$ cat config.mk
export PLATFORM = asap7
export DESIGN_NAME = cm0_dap_cdc_recv_ctrl
export DESIGN_NICKNAME = d
export VERILOG_FILES = /design/src/rtl/cm0_dap_cdc_pkg.sv /design/src/rtl/cm0_dap_cdc_sync_ff.sv /design/src/rtl/cm0_dap_cdc_recv_ctrl.sv
export SDC_FILE = /design/constraint.sdc
export NUM_CORES = 1
export LEC_CHECK = 0
export BUFFER_PORTS_ARGS = -buffer_cell BUFx4_ASAP7_75t_R
export CAP_MARGIN = 20
export CORE_ASPECT_RATIO = 0.9
export CORE_MARGIN = 1
export CORE_UTILIZATION = 50
export CORNER = TC
export DETAILED_ROUTE_END_ITERATION = 10
export PLACE_DENSITY = 0.81
export SYNTH_ARGS = -nofsm -noshare
export SYNTH_HDL_FRONTEND = slang
export SYNTH_HIERARCHICAL = 1
export SYNTH_MINIMUM_KEEP_SIZE = 0
export SYNTH_SLANG_ARGS = --single-unit
$ cat constraint.sdc
# times in ps, capacitances in fF
create_clock -name SWCLKTCK -period 440 [get_ports SWCLKTCK]
set_input_delay 88 -clock SWCLKTCK [delete_from_list [all_inputs] [get_ports SWCLKTCK]]
set_output_delay 88 -clock SWCLKTCK [all_outputs]
set_load 1 [all_outputs]
$ cat src/rtl/cm0_dap_cdc_pkg.sv
// Shared types and limits for the DAP receive-side req/ack CDC crossing.
package cm0_dap_cdc_pkg;

    localparam int CDC_DATA_W      = 32;
    localparam int SYNC_STAGES_MIN = 2;
    localparam int SYNC_STAGES_MAX = 3;
    localparam int SETTLE_MIN      = 1;
    localparam int SETTLE_MAX      = 3;
    localparam int SETTLE_CNT_W    = 2;

    typedef enum logic [2:0] {
        IDLE,
        OPEN,
        CAPT,
        ACKHI,
        ACKLO
    } cdc_state_e;

    // Even parity over data plus parity bit: 1 means the word arrived corrupted.
    function automatic logic even_parity_err(input logic [CDC_DATA_W-1:0] data,
                                             input logic                  par);
        return ^{data, par};
    endfunction

endpackage

$ cat src/rtl/cm0_dap_cdc_sync_ff.sv
// Reset-to-0 single-bit synchroniser; r_cdc_sync_cells are the CDC synchroniser cells.
module cm0_dap_cdc_sync_ff #(
    parameter int STAGES = 2
) (
    input  logic i_clk,
    input  logic i_rst,
    input  logic i_async,
    output logic o_sync
);

    logic [STAGES-1:0] r_cdc_sync_cells;

    // NOTE: non-blocking assignments make every stage sample the previous stage's old value,
    // so the chain shifts by one flop per edge instead of collapsing into a single flop.
    always_ff @(posedge i_clk) begin
        if (i_rst) begin
            r_cdc_sync_cells <= '0;
        end else begin
            r_cdc_sync_cells <= {r_cdc_sync_cells[STAGES-2:0], i_async};
        end
    end

    assign o_sync = r_cdc_sync_cells[STAGES-1];

endmodule

$ cat src/rtl/cm0_dap_cdc_recv_ctrl.sv
// Receive-side controller for the 32-bit four-phase req/ack DAP data crossing.
// Optional parity checking is enabled by defining CM0_DAP_CDC_PARITY_EN.
module cm0_dap_cdc_recv_ctrl
    import cm0_dap_cdc_pkg::*;
#(
    parameter int PRESENT     = 1,
    parameter int SYNC_STAGES = 2,
    parameter int SETTLE      = 1
) (
    input  logic                  SWCLKTCK,
    input  logic                  DPRESET,
    input  logic                  CDCREQ,
    input  logic [CDC_DATA_W-1:0] MASKEDDATA,
`ifdef CM0_DAP_CDC_PARITY_EN
    input  logic                  CDCPAR,
`endif
    output logic                  MASKn,
    output logic                  CDCACK,
    output logic [CDC_DATA_W-1:0] RDATA,
    output logic                  RVALID,
    input  logic                  RREADY,
    output logic                  RDERR
);

    if (PRESENT != 0) begin : g_present

        cdc_state_e              r_state;
        cdc_state_e              w_state_nxt;
        logic [SETTLE_CNT_W-1:0] r_settle_cnt;
        logic                    r_maskn;
        logic                    r_cdcack;
        logic                    r_rvalid;
        logic [CDC_DATA_W-1:0]   r_rdata;
        logic                    w_reqs;
        logic                    w_open_done;
        logic                    w_buf_free;
        logic                    w_capture;
        logic                    w_pop;

        cm0_dap_cdc_sync_ff #(
            .STAGES (SYNC_STAGES)
        ) u_req_sync (
            .i_clk   (SWCLKTCK),
            .i_rst   (DPRESET),
            .i_async (CDCREQ),
            .o_sync  (w_reqs)
        );

        assign w_open_done = (r_settle_cnt == SETTLE_CNT_W'(SETTLE - 1));
        // A full buffer may still take a new request if the consumer drains it this cycle.
        assign w_buf_free  = !r_rvalid || RREADY;
        assign w_capture   = (r_state == OPEN) && w_open_done;
        assign w_pop       = r_rvalid && RREADY;

        // NOTE: the default assignment first keeps every path assigned, so no latch is inferred.
        always_comb begin
            w_state_nxt = r_state;
            case (r_state)
                IDLE:    if (w_reqs && w_buf_free) w_state_nxt = OPEN;
                OPEN:    if (w_open_done)          w_state_nxt = CAPT;
                CAPT:                              w_state_nxt = ACKHI;
                ACKHI:   if (!w_reqs)              w_state_nxt = ACKLO;
                ACKLO:                             w_state_nxt = IDLE;
                default:                           w_state_nxt = IDLE;
            endcase
        end

        always_ff @(posedge SWCLKTCK) begin
            if (DPRESET) begin
                r_state <= IDLE;
            end else begin
                r_state <= w_state_nxt;
            end
        end

        // Outputs are decoded from the next state so they are glitch-free flops that change
        // together with the state; MASKn and CDCACK are thereby mutually exclusive.
        always_ff @(posedge SWCLKTCK) begin
            if (DPRESET) begin
                r_settle_cnt <= '0;
                r_maskn      <= 1'b0;
                r_cdcack     <= 1'b0;
                r_rvalid     <= 1'b0;
                r_rdata      <= '0;
            end else begin
                r_maskn  <= (w_state_nxt == OPEN);
                r_cdcack <= (w_state_nxt == CAPT) || (w_state_nxt == ACKHI);
                if ((r_state == OPEN) && !w_open_done) begin
                    r_settle_cnt <= r_settle_cnt + SETTLE_CNT_W'(1);
                end else begin
                    r_settle_cnt <= '0;
                end
                if (w_capture) begin
                    r_rdata  <= MASKEDDATA;
                    r_rvalid <= 1'b1;
                end else if (w_pop) begin
                    r_rvalid <= 1'b0;
                end
            end
        end

`ifdef CM0_DAP_CDC_PARITY_EN
        logic r_rderr;

        always_ff @(posedge SWCLKTCK) begin
            if (DPRESET) begin
                r_rderr <= 1'b0;
            end else if (w_capture) begin
                r_rderr <= even_parity_err(MASKEDDATA, CDCPAR);
            end else if (w_pop) begin
                r_rderr <= 1'b0;
            end
        end

        assign RDERR = r_rderr;
`else
        assign RDERR = 1'b0;
`endif

        assign MASKn  = r_maskn;
        assign CDCACK = r_cdcack;
        assign RDATA  = r_rdata;
        assign RVALID = r_rvalid;

    end else begin : g_absent

`ifdef CM0_DAP_CDC_PARITY_EN
        logic w_unused_inputs;
        assign w_unused_inputs = ^{SWCLKTCK, DPRESET, CDCREQ, MASKEDDATA, RREADY, CDCPAR};
`else
        logic w_unused_inputs;
        assign w_unused_inputs = ^{SWCLKTCK, DPRESET, CDCREQ, MASKEDDATA, RREADY};
`endif

        assign MASKn  = 1'b0;
        assign CDCACK = 1'b0;
        assign RDATA  = '0;
        assign RVALID = 1'b0;
        assign RDERR  = 1'b0;

    end

endmodule

# Word-level counts from Yosys, hierarchy flattened
# Index checks and enable logic that the tools add are counted.
# totals
inputBits	36
register_bits	42
# classes
mux	6
reduce_logical	12
bitwise	1
addsub	1
n_eq_ne	6
# ops
op	count
$eq 3x2->1 const B	4
$pmux 3 s4	1
$mux 3	3
$eq 3x1->1 const B	2
$logic_and 1x1->1	4
$logic_not 3->1	1
$add 2x1->2 const B	1
$logic_not 1->1	2
$logic_not 2->1	1
$logic_or 1x1->1	2
$mux 1	2
$reduce_bool 2->1	1
$reduce_or 2->1	1
$not 1->1	1

# Depth between registers and ports, before layout
# Gate-level depths: netlist of run 1.
# logic_depth
word_depth	7
mapped_depth	5
depth_no_buf	4

# By module
# Netlist of run 1, hierarchy kept.
# by_module_without_submodules
module	area_per_inst_um2	n_inst	cells_per_inst
cm0_dap_cdc_recv_ctrl	28.096	1	217
cm0_dap_cdc_sync_ff	0.919	1	6

# Worst setup path before layout of run 1
# No wires, ideal clock.
# synth_timing
path_kind	input port to flip-flop
startpoint	input port DPRESET
endpoint	register g_present.r_settle_cnt[1]
cell_stages	4
setup_ps	18.3
t_arrival_ps	199.7
path_slack_ps	222.0
required_ps	421.7
cell_sequence	BUFx2 INVx1 AND5x1 OA21x2
# synth_via
elab_chain_cells	1
# synth_lines
item	line_no	source
start: declaration	cm0_dap_cdc_recv_ctrl.sv:11	input logic DPRESET,
$reduce_or 2->1 (no source line)	-	
end signal: assignment	cm0_dap_cdc_recv_ctrl.sv:89	r_settle_cnt <= r_settle_cnt + SETTLE_CNT_W'(1);
end: declaration	cm0_dap_cdc_recv_ctrl.sv:29	logic [SETTLE_CNT_W-1:0] r_settle_cnt;
# No other way between the ends.
# A chain may end at the register's enable or synchronous reset.

# Worst setup path in the final report of run 1
# layout_timing
startpoint	register g_present.r_settle_cnt[0]
endpoint	register g_present.r_rdata[10] (netlist: RDATA[10])
# layout_via
elab_chain_cells	2
# layout_lines
item	line_no	source
$logic_not 2->1	cm0_dap_cdc_recv_ctrl.sv:49	assign w_open_done = (r_settle_cnt == SETTLE_CNT_W'(SETTLE - 1));
$logic_and 1x1->1	cm0_dap_cdc_recv_ctrl.sv:52	assign w_capture = (r_state == OPEN) && w_open_done;
end signal: assignment	cm0_dap_cdc_recv_ctrl.sv:84	r_rdata <= '0;
end signal: assignment	cm0_dap_cdc_recv_ctrl.sv:94	r_rdata <= MASKEDDATA;
end: declaration	cm0_dap_cdc_recv_ctrl.sv:33	logic [CDC_DATA_W-1:0] r_rdata;
# No other way between the ends.

==> key figures, run 1 <==
Finish
  – Syn-to-layout area delta: 27.49%
  – Nets: 318
  – N_diodes: 0
  – Ratio of cells with drive above 1 in the final layout: 0.3392
  – FILL cells: 312
  – Final cell count without fillers: 335
  – Fin area: 36.99 um^2

Critical path
  – Max incr delay on CP: 90 ps
  – Critical Path Stages: 4
  – Buf/Inv on CP: 1
  – R2R depth: 4
  – Critical Path AT: 323 ps
  – Reg2reg start: g_present.r_settle_cnt[0]$_SDFF_PP0_
  – Crit-path leading delay family: simple AND/OR/NAND/NOR gates
  – Setup CP Type: flop to flop
  – Crit-path cells: NAND2x1, OR4x1, BUFx3, AOI211x1
  – Crit path required time: 479 ps
  – Critical R2R Capture: RDATA[10]$_SDFFE_PP0P_
  – Crit. End Element: flop
  – CP max FO: 20
  – Worst R2R Setup Slack: 157 ps
  – Startpoint Class: flop
  – CP max stage cell: OR4x1

Timing
  – Hold slack: 47.92 ps
  – Final worst slack: 156.6 ps
  – # setup viols final: 0
  – Fin crit share: 0.6440
  – Least-Margin Pin Slew: 135.7 ps
  – Fin. max-slew vios: 0
  – Maximum achievable frequency: 3.529 GHz
  – Hold Violations, Final: 0
  – Setup TNS: 0 ps
  – Slew HR: 0.5760
  – Minimum clock period: 283.4 ps
  – Fin Clk Skew: 4.400 ps
  – RSZ-0062 raised after global routing: no

Placed design
  – Area post-placement: 35.78 um^2
  – Setup WS pre-CTS: 165.8 ps
  – Placed Cells: 327
  – Hpwl dp: 382.6 um
  – PortBufs: 70
  – GP Congestion: 0.5237

CTS
  – Clk Latency, worst-skew pair: 53 ps
  – CTS tree: done
  – Htree depth: 2
  – Clock buffer depth: 2
  – PostCTS Resize Cnt: 0
  – Hold_buf cts: 0
  – Clock sinks: 41
  – Post-CTS setup buffers: 0
  – Worst-path clk slew: 37 ps
  – Num CTS Buffers: 5
  – CTS root buf: BUFx2

Synthesis
  – Flops & latches, synth: 41
  – Gate Count Post-Synth: 223
  – Share of the synthesized area in the top cell type: 0.4121
  – Synth top cells by count: 71 x INVx1, 41 x DFFHQNx1, 33 x AND5x1, 32 x AOI211x1, 18 x BUFx2
  – Syn. warnings: 33
  – Most frequent cell after synthesis: INVx1
  – Synth unique cells: 24
  – Syn_area_per_cell: 0.1301 um^2
  – Post-Syn Area: 29.01 um^2
  – Syn Nets: 259
  – Main flop type after synthesis: DFFHQNx1
  – Ys async rst share: 0
  – Leading area contributor after synthesis: DFFHQNx1
  – Synth top area cells: DFFHQNx1 41%, AOI211x1 19%, AND5x1 13%, INVx1 11%, BUFx2 4.5%
  – Seq/Total Area, Yosys: 0.4121

Detailed routing
  – DRT Wirelength: 547 um
  – Initial DRC count: 56
  – Initial DRT Pass Iterations: 4
  – DRC: 0
  – DRT M2 WL: 208 um
  – Via/cell ratio: 6.269
  – M3 wire len: 249 um
  – Final antenna-violating net count: 0
  – Via count: 2100
  – WL/cell: 1.633 um
  – M4 WL: 56 um

GRT
  – Largest net degree at the start of global routing: 38
  – Tot GR Track Use: 0.07450
  – First-pass GRT wire length: 906 um
  – Vias in the first global route: 2078
  – GRT overflow: 0

Run
  – Max cap viols: 0

Floorplanning
  – Die width: 10.03 um
  – Die Area: 92.53 um^2
  – CORE AREA: 56.10 um^2
  – # rows: 26
  – Initial Util: 0.5171
  – Die height: 9.226 um
  – Num ports: 72

Worst hold path
  – Hold path cells: 1
  – Hold path start: g_present.u_req_sync/r_cdc_sync_cells[0]$_SDFF_PP0_
  – Hold endpoint: g_present.u_req_sync/r_cdc_sync_cells[1]$_SDFF_PP0_
  – Worst hold path class: flop to flop

Status
  – Status: finished clean

Power
  – PD cells: 8544 nW/um^2
  – Worst vdd ir: 2.741 mV
  – P_leak: 32.88 nW
placed cells by master, fill, tap and decap left out:
cell type / count
BUFx10: 2
AND2x4: 1
AOI211x1: 32
DFFHQNx1: 41
OR5x1: 1
BUFx4: 70
AND3x1: 1
INVx2: 1
AND5x1: 33
AND4x1: 1
OR2x2: 2
OA211x2: 1
BUFx2: 5
BUFx3: 4
OA21x2: 5
TIELOx1: 1
AOI21x1: 1
OR3x1: 1
NOR2x1: 1
OR4x1: 1
AO21x1: 1
INVx3: 1
AND2x2: 3
INVx1: 71
BUFx24: 1
NAND2x1: 1
worst max path at each step:
stage / from / endpoint
after floorplan: DPRESET / g_present.r_settle_cnt[1]$_SDFF_PP0_
after global placement: g_present.r_settle_cnt[0]$_SDFF_PP0_ / RDATA[4]$_SDFFE_PP0P_
after detailed placement: g_present.r_settle_cnt[0]$_SDFF_PP0_ / RDATA[14]$_SDFFE_PP0P_
after CTS: g_present.r_settle_cnt[0]$_SDFF_PP0_ / RDATA[14]$_SDFFE_PP0P_
after global routing: g_present.r_settle_cnt[0]$_SDFF_PP0_ / RDATA[5]$_SDFFE_PP0P_
final: g_present.r_settle_cnt[0]$_SDFF_PP0_ / RDATA[10]$_SDFFE_PP0P_
cells by family (layout without fill, tap and decap cells):
kind of cell    after synthesis  after routing  share of synthesized area
compound gates               40             40                     0.2216
simple gates                 46             46                     0.1759
flops                        41             41                     0.4121
other cells                   1              1                   0.001508
buf+inv                      95            155                     0.1889
cell type report:
| type | instances | area (um^2) | area share |
|---|---|---|---|
| Inverter | 73 | 3.237 | 0.08750 |
| Clock buffer | 8 | 1.210 | 0.03272 |
| Timing Repair Buffer | 74 | 7.494 | 0.2026 |
| Tap cell | 52 | 1.516 | 0.04099 |
| Sequential cell | 41 | 11.96 | 0.3232 |
| Multi-Input combinational cell | 86 | 11.53 | 0.3118 |
| Tie cell | 1 | 0.04374 | 0.001182 |
metrics by stage:
stage | power, mW | util
after floorplan | 0.2037 | -
after global placement | 0.2313 | 0.6377
after detailed placement | 0.2320 | 0.6377
after CTS | 0.3173 | 0.6593
after global routing | 0.3246 | 0.6593
final | 0.3160 | 0.6593
power by group:
| part | internal [mW] | total (mW) | switching (mW) | leakage (nW) |
|---|---|---|---|---|
| registers | 0.134 | 0.144 | 0.00994 | 9.14 |
| clock network | 0.0530 | 0.0898 | 0.0368 | 1.67 |
| logic | 0.0458 | 0.0819 | 0.0361 | 22.1 |
| total | 0.233 | 0.316 | 0.0828 | 32.9 |
sequential cells by signal, summed over array words and instances, names as in the netlist:
register	cells
MASKn	1
RDATA	32
g_present.u_req_sync/r_cdc_sync_cells	2
g_present.r_settle_cnt	2
RVALID	1
g_present.r_state	3
metal layers:
metal / part of all wire / GRT usage / vias up
M1: - / - / 870
M2: 0.38 / 0.1675 / 1060
M3: 0.46 / 0.1312 / 130
M4: 0.10 / 0.03339 / 40
M5: 0.059 / 0.03533 / 0
M6: 0 / 0 / 0
M7: 0 / 0 / -
Note: power is estimated with default switching activity, not from simulation.
==> run 2, diff against run 1 <==
==> constraint.sdc (replaced) <==
# times in ps, capacitances in fF
create_clock -name SWCLKTCK -period 270 [get_ports SWCLKTCK]
set_input_delay 54 -clock SWCLKTCK [delete_from_list [all_inputs] [get_ports SWCLKTCK]]
set_output_delay 54 -clock SWCLKTCK [all_outputs]
set_load 1 [all_outputs]
==> key figures, run 2 (synthesis gave the netlist of run 1 again) <==
Status
  – Status: finished clean

Power
  – Worst vdd ir: 2.784 mV (+1.6%)
  – PD cells: 12410 nW/um^2 (+45%)
  – P_leak: 32.17 nW (-2.1%)

Detailed routing
  – Via/cell ratio: 6.315 (+0.73%)
  – DRT Wirelength: 550 um (+0.55%)
  – DRC: 0 (unchanged)
  – Final antenna-violating net count: 0 (unchanged)
  – Initial DRC count: 18 (-68%)
  – Via count: 2128 (+1.3%)
  – Initial DRT Pass Iterations: 2 (-2)
  – WL/cell: 1.632 um (about the same)

Critical path
  – Crit-path cells: NAND2x1, OR4x1, BUFx3, AOI211x1
  – Critical Path Source: g_present.r_settle_cnt[0]$_SDFF_PP0_
  – CP max FO: 20 (unchanged)
  – Startpoint Class: flop
  – Max incr delay on CP: 70 ps (-21 ps)
  – Reg2reg start: g_present.r_settle_cnt[0]$_SDFF_PP0_
  – Setup CP Type: flop to flop
  – Crit. End Element: flop
  – Crit path required time: 308 ps (-172 ps)
  – CP max stage cell: DFFHQNx1
  – Critical Path AT: 257 ps (-66 ps)

CTS
  – PostCTS Resize Cnt: 0 (unchanged)
  – Clock sinks: 41 (unchanged)
  – Htree depth: 2 (unchanged)
  – Worst-path clk slew: 35 ps (-3 ps)
  – Num CTS Buffers: 5 (unchanged)
  – Hold_buf cts: 0 (unchanged)
  – Clk Latency, worst-skew pair: 54 ps (about the same)
  – CTS tree: done
  – Clock buffer depth: 2 (unchanged)
  – Post-CTS setup buffers: 0 (unchanged)
  – CTS root buf: BUFx2

GRT
  – First-pass GRT wire length: 921 um (+1.7%)
  – Tot GR Track Use: 0.07664 (+0.002146)
  – GRT overflow: 0 (unchanged)
  – Largest net degree at the start of global routing: 38 (unchanged)
  – Vias in the first global route: 2070 (-0.38%)

Timing
  – Minimum clock period: 218.9 ps (-64.51 ps)
  – Maximum achievable frequency: 4.569 GHz (+29%)
  – # setup viols final: 0 (unchanged)
  – Hold Violations, Final: 0 (unchanged)
  – Fin. max-slew vios: 0 (unchanged)
  – Final worst slack: 51.13 ps (-105.5 ps)
  – Least-Margin Pin Slew: 107.6 ps (-28.04 ps)
  – Fin crit share: 0.8106 (+0.1666)
  – Slew HR: 0.6636 (+0.08762)
  – Fin Clk Skew: 6.032 ps (+1.632 ps)
  – RSZ-0062 raised after global routing: no
  – Setup TNS: 0 ps (unchanged)

Finish
  – Most frequent cells in the layout: 71 x INVx1, 70 x BUFx4, 41 x DFFHQNx1, 33 x AND5x1, 32 x AOI211x1
  – FILL cells: 295 (-5.4%)
  – Reg area: 11.96 um^2 (unchanged)
  – Most common cell after layout, fill and taps aside: INVx1
  – Nets: 321 (+0.94%)
  – Syn-to-layout area delta: 26.13%
  – Multi-input gate area: 11.53 um^2 (unchanged)
  – Max reg flops: 32 (unchanged)
  – N_diodes: 0 (unchanged)
  – Ratio of cells with drive above 1 in the final layout: 0.3439 (+0.004637)

Placed design
  – PortBufs: 70 (unchanged)
  – Setup WS pre-CTS: 60.60 ps (-105.2 ps)
  – Hpwl dp: 394.1 um (+3.0%)
  – GP Congestion: 0.5256 (+0.36%)

Floorplanning
  – Die Area: 92.53 um^2 (unchanged)
  – CORE AREA: 56.10 um^2 (unchanged)
  – # rows: 26 (unchanged)
  – Initial Util: 0.5171 (unchanged)
  – Die width: 10.03 um (unchanged)
  – Die height: 9.226 um (unchanged)
  – Num ports: 72 (unchanged)

Worst hold path
  – Worst hold path class: input pin to flop
  – Hold path start: CDCREQ

Run
  – Max cap viols: 0 (unchanged)
[run 2: stage by stage]
stage	cell area (um^2)	util	power (mW)	hold WS [ps]	cells
3_3_place_gp	36.04	0.6424	0.3787	50.05	330
4_1_cts	36.60	0.6523	0.4572	19.67	337
3_5_place_dp	36.04	0.6424	0.3798	50.68	330
2_1_floorplan	29.01	-	0.3320	47.69	223
6_report	36.60	0.6523	0.4542	21.31	337
5_1_grt	36.60	0.6523	0.4699	16.75	337
[run 2: power breakdown]
| group | internal, mW | total (mW) | switching [mW] | leakage (nW) |
|---|---|---|---|---|
| clock network | 0.0293 | 0.0838 | 0.0546 | 0.546 |
| registers | 0.219 | 0.235 | 0.0159 | 9.14 |
| logic | 0.0763 | 0.135 | 0.0591 | 22.5 |
| total | 0.325 | 0.454 | 0.129 | 32.2 |
[run 2: final timing paths]
path / to / slack (ps) / cells after the start
setup / recovery: RDATA[12]$_SDFFE_PP0P_ / 51 / 4
hold / removal: g_present.u_req_sync/r_cdc_sync_cells[0]$_SDFF_PP0_ / 21 / 2
setup reg to reg: RDATA[12]$_SDFFE_PP0P_ / 51 / 4
hold reg to reg: g_present.u_req_sync/r_cdc_sync_cells[1]$_SDFF_PP0_ / 49 / 1
[run 2: area by class of cell]
cell class	count	area share
sequential	41	0.3267
tap	52	0.04143
timing repair buffer	77	0.2120
multi-input combinational	86	0.3151
tie	1	0.001195
clock buffer	7	0.01514
inverter	73	0.08845
[run 2: critical path, delay by kind of cell, from the launching register on]
family | cells | cell delay (ps)
buffers and inverters | 1 | 40
AO/OA/AOI/OAI | 1 | 22
flip-flops | 1 | 70
AND/OR/NAND/NOR | 2 | 64
[run 2: routing by layer]
metal / wire length (um) / GRT usage
M6: 0 / 0
M3: 244 / 0.1355
M5: 35 / 0.03714
M7: 0 / 0
M4: 65 / 0.03384
M2: 205 / 0.1717
==> run 3, diff against run 2 <==
==> constraint.sdc (replaced) <==
# times in ps, capacitances in fF
create_clock -name SWCLKTCK -period 220 [get_ports SWCLKTCK]
set_input_delay 44 -clock SWCLKTCK [delete_from_list [all_inputs] [get_ports SWCLKTCK]]
set_output_delay 44 -clock SWCLKTCK [all_outputs]
set_load 1 [all_outputs]
==> key figures, run 3 (synthesis gave the netlist of run 1 again) <==
Critical path
  – Crit path required time: 258 ps (-50 ps)
  – Critical Path AT: 248 ps (-9 ps)
  – Reg2reg start: g_present.r_settle_cnt[0]$_SDFF_PP0_
  – Crit. End Element: flop
  – Worst R2R Setup Slack: 10 ps (-41 ps)
  – Critical R2R Capture: RDATA[1]$_SDFFE_PP0P_
  – Setup CP Type: flop to flop
  – Startpoint Class: flop
  – R2R depth: 4 (unchanged)
  – CP max FO: 13 (-35%)
  – Critical Path Source: g_present.r_settle_cnt[0]$_SDFF_PP0_

GRT
  – Tot GR Track Use: 0.07780 (+0.001158)
  – GRT overflow: 0 (unchanged)
  – Largest net degree at the start of global routing: 38 (unchanged)
  – Vias in the first global route: 2115 (+2.2%)
  – First-pass GRT wire length: 942 um (+2.3%)

Worst hold path
  – Worst hold path class: input pin to flop
  – Hold path start: CDCREQ
  – Hold path cells: 2 (unchanged)
  – Hold endpoint: g_present.u_req_sync/r_cdc_sync_cells[0]$_SDFF_PP0_

Detailed routing
  – Initial DRT Pass Iterations: 3 (+1)
  – Initial DRC count: 21 (+3)
  – DRC: 0 (unchanged)
  – WL/cell: 1.651 um (+1.2%)
  – DRT Wirelength: 563 um (+2.4%)
  – Final antenna-violating net count: 0 (unchanged)
  – Via count: 2111 (-0.80%)
  – Via/cell ratio: 6.191 (-2.0%)

Timing
  – Minimum clock period: 209.7 ps (-9.135 ps)
  – Maximum achievable frequency: 4.768 GHz (+4.4%)
  – Hold Violations, Final: 0 (unchanged)
  – Fin. max-slew vios: 0 (unchanged)
  – Fin Clk Skew: 4.599 ps (-1.434 ps)
  – Slew HR: 0.7373 (+0.07365)
  – RSZ-0062 raised after global routing: no
  – Fin crit share: 0.9534 (+0.1427)
  – Setup TNS: 0 ps (unchanged)
  – Least-Margin Pin Slew: 84.07 ps (-23.57 ps)
  – # setup viols final: 0 (unchanged)

Power
  – PD cells: 15140 nW/um^2 (+22%)
  – P_leak: 33.06 nW (+2.8%)
  – Worst vdd ir: 3.309 mV (+19%)
  – Tot Pwr: 0.5604 mW (+23%)

CTS
  – CTS root buf: BUFx2
  – Clock sinks: 41 (unchanged)
  – PostCTS Resize Cnt: 0 (unchanged)
  – Hold_buf cts: 0 (unchanged)
  – Htree depth: 2 (unchanged)
  – Num CTS Buffers: 5 (unchanged)
  – Clk Latency, worst-skew pair: 53 ps (about the same)
  – Worst-path clk slew: 34 ps (about the same)
  – Post-CTS setup buffers: 0 (unchanged)
  – Clock buffer depth: 2 (unchanged)
  – CTS tree: done

Placed design
  – GP Congestion: 0.5347 (+1.7%)
  – Hpwl dp: 421.1 um (+6.9%)
  – PortBufs: 70 (unchanged)

Finish
  – Syn-to-layout area delta: 27.54%
  – Most frequent cells in the layout: 71 x INVx1, 70 x BUFx4, 41 x DFFHQNx1, 33 x AND5x1, 32 x AOI211x1
  – Ratio of cells with drive above 1 in the final layout: 0.3529 (+0.009082)
  – Max reg flops: 32 (unchanged)
  – Nets: 324 (+0.93%)
  – FILL cells: 292 (-1.0%)
  – Most common cell after layout, fill and taps aside: INVx1
  – N_diodes: 0 (unchanged)

Floorplanning
  – Initial Util: 0.5171 (unchanged)
  – Num ports: 72 (unchanged)
  – # rows: 26 (unchanged)
  – Die width: 10.03 um (unchanged)
  – Die Area: 92.53 um^2 (unchanged)
  – CORE AREA: 56.10 um^2 (unchanged)
  – Die height: 9.226 um (unchanged)

Run
  – Max cap viols: 0 (unchanged)

Status
  – Status: finished clean
==> run 3: per-stage QoR <==
stage	area (um^2)	utilization	setup WS, ps	instances	hold slack, ps
after detailed placement	36.42	0.6492	10.57	333	50.46
after global placement	36.42	0.6492	13.12	333	49.96
after CTS	37.00	0.6596	9.859	341	10.68
after floorplan	29.01	-	18.60	223	39.50
after global routing	37.00	0.6596	1.588	341	7.584
final	37.00	0.6596	10.26	341	12.45
==> run 3: routing by layer <==
| layer | vias to the layer above | GRT usage | wire length (um) |
|---|---|---|---|
| M5 | 0 | 0.03351 | 33 |
| M3 | 120 | 0.1483 | 262 |
| M4 | 42 | 0.03562 | 52 |
| M1 | 882 | - | - |
| M6 | 0 | 0 | 0 |
| M7 | - | 0 | 0 |
| M2 | 1067 | 0.1640 | 213 |
==> run 3: layout make-up <==
type                       instances  area (um^2)  share of cell area
clock buffer                       8       0.5832             0.01576
inverter                          73        3.237             0.08747
multi-input combinational         86        11.53              0.3117
sequential                        41        11.96              0.3231
tap                               52        1.516             0.04098
tie                                1      0.04374            0.001182
timing repair buffer              80        8.136              0.2199
==> run 3: worst max-delay path by stage <==
stage	endpoint	slack [ps]	cells past startpoint
3_3_place_gp	g_present.r_state[0]$_SDFF_PP0_	13	4
3_5_place_dp	g_present.r_settle_cnt[1]$_SDFF_PP0_	11	3
2_1_floorplan	RDATA[0]$_SDFFE_PP0P_	19	5
6_report	RDATA[1]$_SDFFE_PP0P_	10	4
5_1_grt	RDATA[18]$_SDFFE_PP0P_	2	4
4_1_cts	g_present.r_state[0]$_SDFF_PP0_	10	4
==> run 3: critical path, stage by stage, from the launching register on <==
cell and delay [ps]:
DFFHQNx1 69, NAND2x1 20, OR4x1 46, BUFx3 36
AOI211x1 19
==> run 3: power by group <==
part	internal (mW)	switching, mW	leakage, nW
Combinational	0.0950	0.0734	23.4
Sequential	0.269	0.0201	9.14
Clock	0.0365	0.0665	0.546
Total	0.400	0.160	33.1
